==> src/rtl/matrix_job_launcher.sv <==
// Matrix job launcher: validates a (row, column) job, programs the vector-size, matrix-size
// and run CSRs with setup/pulse/hold strobes, then tracks busy/idle and reports completion.
module matrix_job_launcher #(
    parameter int DATA_WIDTH   = 32,
    parameter int PE_NUMBER    = 64,
    parameter int VALID_WIDTH  = 2,
    parameter int BUSY_TIMEOUT = 16
) (
    input  logic                  clk,
    input  logic                  reset,
    input  logic                  cmd_valid,
    output logic                  cmd_ready,
    input  logic [7:0]            cmd_row_size,
    input  logic [7:0]            cmd_column_size,
    output logic                  vec_valid,
    output logic [DATA_WIDTH-1:0] vec_data,
    input  logic                  vec_ready,
    output logic                  mat_valid,
    output logic [DATA_WIDTH-1:0] mat_data,
    input  logic                  mat_ready,
    output logic                  csr_valid,
    output logic [DATA_WIDTH-1:0] csr_data,
    input  logic                  csr_ready,
    output logic                  done,
    output logic [1:0]            err
);
    localparam int CNT_MAX = (VALID_WIDTH > BUSY_TIMEOUT) ? VALID_WIDTH : BUSY_TIMEOUT;
    localparam int CW      = $clog2(CNT_MAX + 1);
    localparam logic [8:0] PE_MAX = 9'(PE_NUMBER);

    typedef enum logic [2:0] {
        S_IDLE, S_CHECK, S_SETUP, S_PULSE, S_HOLD, S_WAIT_BUSY, S_WAIT_IDLE, S_DONE
    } state_e;

    // Which CSR write the shared SETUP/PULSE/HOLD sequence is currently serving.
    typedef enum logic [1:0] {P_VEC, P_MAT, P_RUN, P_DISARM} port_e;

    state_e                state_q, state_d;
    port_e                 port_q, port_d;
    logic [CW-1:0]         cnt_q, cnt_d;
    logic [7:0]            row_q, row_d, col_q, col_d;
    logic [1:0]            code_q, code_d;
    logic                  vec_valid_q, vec_valid_d, mat_valid_q, mat_valid_d;
    logic                  csr_valid_q, csr_valid_d, done_q, done_d;
    logic [1:0]            err_q, err_d;
    logic [DATA_WIDTH-1:0] vec_data_q, vec_data_d, mat_data_q, mat_data_d;
    logic [DATA_WIDTH-1:0] csr_data_q, csr_data_d;
    logic                  bad_size;

    assign cmd_ready = (state_q == S_IDLE) && vec_ready && mat_ready && csr_ready;
    assign bad_size  = (cmd_row_size == 8'd0) || ({1'b0, cmd_row_size} > PE_MAX) ||
                       (cmd_column_size == 8'd0) || ({1'b0, cmd_column_size} > PE_MAX);

    always_comb begin
        state_d    = state_q;
        port_d     = port_q;
        cnt_d      = cnt_q;
        row_d      = row_q;
        col_d      = col_q;
        code_d     = code_q;
        vec_data_d = vec_data_q;
        mat_data_d = mat_data_q;
        csr_data_d = csr_data_q;
        case (state_q)
            S_IDLE: if (cmd_valid && cmd_ready) begin
                row_d   = cmd_row_size;
                col_d   = cmd_column_size;
                code_d  = bad_size ? 2'b01 : 2'b00;
                state_d = S_CHECK;
            end
            S_CHECK: begin
                if (code_q != 2'b00) begin
                    state_d = S_DONE;
                end else begin
                    state_d    = S_SETUP;
                    port_d     = P_VEC;
                    vec_data_d = DATA_WIDTH'(row_q);
                end
            end
            S_SETUP: begin
                state_d = S_PULSE;
                cnt_d   = '0;
            end
            S_PULSE: begin
                if (cnt_q == CW'(VALID_WIDTH - 1)) state_d = S_HOLD;
                else                               cnt_d   = cnt_q + 1'b1;
            end
            S_HOLD: begin
                case (port_q)
                    P_VEC: begin
                        state_d    = S_SETUP;
                        port_d     = P_MAT;
                        mat_data_d = DATA_WIDTH'(col_q);
                    end
                    P_MAT: begin
                        state_d    = S_SETUP;
                        port_d     = P_RUN;
                        csr_data_d = DATA_WIDTH'(1);
                    end
                    P_RUN: begin
                        state_d = S_WAIT_BUSY;
                        cnt_d   = '0;
                    end
                    default: state_d = S_WAIT_IDLE;
                endcase
            end
            S_WAIT_BUSY: begin
                // A busy indication wins over a timeout landing in the same cycle.
                if (!csr_ready || (cnt_q == CW'(BUSY_TIMEOUT - 1))) begin
                    if (csr_ready) code_d = 2'b10;
                    state_d    = S_SETUP;
                    port_d     = P_DISARM;
                    csr_data_d = '0;
                end else begin
                    cnt_d = cnt_q + 1'b1;
                end
            end
            S_WAIT_IDLE: if (csr_ready) state_d = S_DONE;
            S_DONE: begin
                state_d = S_IDLE;
                code_d  = 2'b00;
            end
            default: state_d = S_IDLE;
        endcase
        // Strobes are registered from the next state so they leave the flops glitch-free.
        vec_valid_d = (state_d == S_PULSE) && (port_d == P_VEC);
        mat_valid_d = (state_d == S_PULSE) && (port_d == P_MAT);
        csr_valid_d = (state_d == S_PULSE) && ((port_d == P_RUN) || (port_d == P_DISARM));
        done_d      = (state_d == S_DONE);
        err_d       = (state_d == S_DONE) ? code_d : 2'b00;
    end

    always_ff @(posedge clk or posedge reset) begin
        if (reset) begin
            state_q     <= S_IDLE;
            port_q      <= P_VEC;
            cnt_q       <= '0;
            row_q       <= '0;
            col_q       <= '0;
            code_q      <= 2'b00;
            vec_valid_q <= 1'b0;
            mat_valid_q <= 1'b0;
            csr_valid_q <= 1'b0;
            vec_data_q  <= '0;
            mat_data_q  <= '0;
            csr_data_q  <= '0;
            done_q      <= 1'b0;
            err_q       <= 2'b00;
        end else begin
            state_q     <= state_d;
            port_q      <= port_d;
            cnt_q       <= cnt_d;
            row_q       <= row_d;
            col_q       <= col_d;
            code_q      <= code_d;
            vec_valid_q <= vec_valid_d;
            mat_valid_q <= mat_valid_d;
            csr_valid_q <= csr_valid_d;
            vec_data_q  <= vec_data_d;
            mat_data_q  <= mat_data_d;
            csr_data_q  <= csr_data_d;
            done_q      <= done_d;
            err_q       <= err_d;
        end
    end

    assign vec_valid = vec_valid_q;
    assign vec_data  = vec_data_q;
    assign mat_valid = mat_valid_q;
    assign mat_data  = mat_data_q;
    assign csr_valid = csr_valid_q;
    assign csr_data  = csr_data_q;
    assign done      = done_q;
    assign err       = err_q;
endmodule

==> config.mk <==
export PLATFORM = ihp-sg13g2
export DESIGN_NAME = matrix_job_launcher
export DESIGN_NICKNAME = d
export VERILOG_FILES = /design/src/rtl/matrix_job_launcher.sv
export SDC_FILE = /design/constraint.sdc
export NUM_CORES = 1
export LEC_CHECK = 0
export ABC_AREA = 1
export BUFFER_PORTS_ARGS = -buffer_cell sg13g2_buf_2
export CORE_UTILIZATION = 45
export CTS_BUF_LIST = sg13g2_buf_8 sg13g2_buf_16
export DETAILED_ROUTE_END_ITERATION = 6
export HOLD_SLACK_MARGIN = 0.1
export PLACE_DENSITY_LB_ADDON = 0.15
export SYNTH_ARGS = -nofsm -noshare
export SYNTH_HDL_FRONTEND = slang
export SYNTH_SLANG_ARGS = --single-unit
==> constraint.sdc <==
create_clock -name clk -period 1.2 [get_ports clk]
set_clock_uncertainty 0.05 [all_clocks]
set_input_delay 0.06 -clock clk [delete_from_list [all_inputs] [get_ports clk]]
set_output_delay 0.06 -clock clk [all_outputs]
set_load 0.01 [all_outputs]
==> summary.md <==
| Metric | Value |
|---|---|
| DRT antenna net count | 0 |
| Grt ovf | 0 |
| Setup crit start kind | register |
| PortBufs | 45 |
| GRT Total Usage | roughly 6.7% |
| Max-slew headroom | 90.14% |
| Die ar. | roughly 19000 um^2 |
| Synth Register Bits | just over 50 |
| Io pins | ~130 |
| Vias in the first global route | about 2.2k |
| Final Core Density | between 50 and 60% |
| Layout Nets | between 400 and 500 |
| CTS buffer count | 9 |
| Critical path's slowest cell | dfrbpq_2 |
| Worst EP required | about 1200 ps |
| Worst-case clock buffer depth | 2 |
| CTS tree | built |
| PD cells | 960.0 nW/um^2 |
| WP depth | 5 |
| Die Height | between 100 and 150 um |
| Fmax achieved | 913.6 MHz |
| CP top delay family | buffers and inverters |
| Cell Chain, Critical Path | nor2_1 -> nand3_1 -> buf_4 -> buf_1 -> mux2_1 |
| H-Tree Depth | 3 |
| VDD IR max | 0.007904 V |
| CORE AREA | 10530 um^2 |
| Syn Area/Cell | roughly 15 um^2 |
| Worst Hold Class | in2reg |
| Final hold viol count | 0 |
| Max-fanout violation count | 0 |
| Routed len/inst | around 22 um |
| Worst stage delay on the critical path | 230 ps |
| Crit path DAT | approximately 1100 ps |
| RSZ-0062 raised after global routing | no |
| Reg2reg path depth | 5 |
| Largest net degree at the start of global routing | 9 |
| Chip width | around 140 um |
| Most used DFF post-synth | dfrbpq_1 |
| Layout cell share with drive strength beyond 1 | 18.48% |
| CP Capture Type | register |
| Period utilization | 91.21% |
| Detailed router's first-iteration violation count | 117 |
| Pwr Total | 5.638 mW |
| Distinct cells, synth | 28 |
| Leakage dissipation | 321.3 nW |
| Design Area, Final | a little under 6000 um^2 |
| Synth Cell Area | approximately 4800 um^2 |
| WP buf/inv | 2 |
| CTS Root Cell | buf_8 |
| Area Overhead vs Synth | 21.60% |
| Status | finished clean |
| # diodes | 0 |
| DP Area | between 5000 and 6000 um^2 |
| DR DRC count | 0 |
| HPWL after DPL | a little over 7 mm |
| MaxCap Viol Count | 0 |
| First-pass GRT wire length | roughly 14 mm |
| Register area share after synthesis | between 50% and 60% |
| Synth top cells by count | buf_1, dfrbpq_1, nand2_1, nor2_1, inv_1 |
| Fin crit period | 1095 ps |
| Total Wirelength | 9.382 mm |
| Clock Latency Late Sink | 170 ps |
| Synth Instances | around 330 |
| Tap Cells | 0 |
| Initial antenna violation count | 0 |
| Slew @ Worst Pin | approximately 250 ps |
| Synthesis warning total | 1 |
| Yosys top cell by area | dfrbpq_1 |
| Placer's final routability congestion estimate | 0.5947 |
| Vias | around 2.0k |
| Count leader, synth | buf_1 |
| Max-slew violations | 0 |
| Yosys top cell area share | 51.73% |
| Worst hold path stage count | 3 |
| Row count | 27 |
| Sinks on Clock Net | 51 |
| Starting Density | a little under half |
| Critical path class | reg2reg |
| Top post-synthesis cells by area | dfrbpq_1, buf_1, nand2_1, nor2_1, mux2_1 |
| Setup TNS | 0 ps |
| Clock Pin Slew Worst Setup and Hold Paths | about 30 ps |
| Crit Path Max Fanout | 8 |
| Mean number of vias per cell | 4.754 |
| Final worst slack | 105.5 ps |
| Fillers | between 500 and 600 |
| Setup Slack @ Placement | approximately 70 ps |
| First-pass iteration count of the detailed router | 4 |
| Setup-failing EPs final | 0 |
## per-layer routing
metal,track usage (%),routed length [um]
Metal3,12.03,4723
Metal4,0,58
Metal5,0,0
Metal2,15.24,4600
## per-stage QoR
stage	hold slack (ps)	instances
6_report	119.8	422
5_1_grt	126.0	422
4_1_cts	104.9	418
3_5_place_dp	197.0	386
3_3_place_gp	195.6	386
2_1_floorplan	124.1	407
## worst min-delay path, stage by stage
cell and delay (ps):
buf_2 60, nand3_1 60, nand4_1 110
## path summary, 6_finish.rpt
path,from,to,slack (ps)
min in group asynchronous,reset,vec_data[0],480
max in group asynchronous,reset,vec_data[6],240
max,state_q[1],row_q[7],110
min reg2reg,row_q[6],row_q[6],240
max reg2reg,state_q[1],row_q[7],110
min,cmd_valid,state_q[0],120
## registers in the layout, summed over array words and instances (netlist names), 2 cells and up
name	count
cnt_q	5
code_q	2
col_q	8
err	2
mat_data	8
port_q	2
row_q	8
state_q	3
vec_data	8
## area by class of cell
cell class / count / area, um^2 / area share, %
sequential: 51 / 2502 / 42.60
tie: 79 / 573.4 / 9.762
clock inverter: 5 / 27.22 / 0.4634
multi-input combinational: 161 / 1495 / 25.46
clock buffer: 9 / 212.3 / 3.614
timing repair buffer: 86 / 880.0 / 14.98
inverter: 31 / 183.3 / 3.120
## where the power goes
group / internal, mW / switching, mW / total (mW)
Clock: 0.564 / 0.407 / 0.972
Combinational: 0.583 / 0.699 / 1.28
Sequential: 3.16 / 0.223 / 3.38
Total: 4.31 / 1.33 / 5.64
## layout by cell type, fill, tap and decap left out
cell type      Yosys  final
a21o_1             1      1
a21oi_1           16     15
a21oi_2            1      2
a22oi_1            1      1
and2_1             1      1
buf_1             79     20
buf_2              3     47
buf_4              2      1
buf_8              1      9
dfrbpq_1          51     49
dfrbpq_2           0      2
dlygate4sd3_1      0     18
inv_1             26     30
inv_2              4      5
inv_4              1      1
mux2_1            11     11
nand2_1           41     41
nand2_2            4      4
nand2b_1           3      3
nand2b_2           2      2
nand3_1           18     18
nand3b_1           1      1
nand4_1            2      2
nor2_1            32     32
nor2_2             2      2
nor2b_1            2      2
nor3_1             6      6
nor3_2             3      3
o21ai_1           14     14
tielo              1     79
## kinds of logic (layout without fill, tap and decap cells)
family | count (synthesis) | in the layout | share of synthesized area, %
AOI/OAI and AO/OA | 33 | 33 | 6.423
muxes | 11 | 11 | 4.132
and+or+nand+nor | 117 | 117 | 20.29
buffers and inverters | 116 | 131 | 17.28
DFF | 51 | 51 | 51.73
other | 1 | 79 | 0.1503
## timing repair
action                                 4_1_cts  5_1_grt
hold buffers                                18        0
endpoints found under the hold margin       18        0
setup endpoints to repair                    0       13
gates resized for setup                      0        3
setup buffers                                0        4
Power figures use the tool's default switching activity.
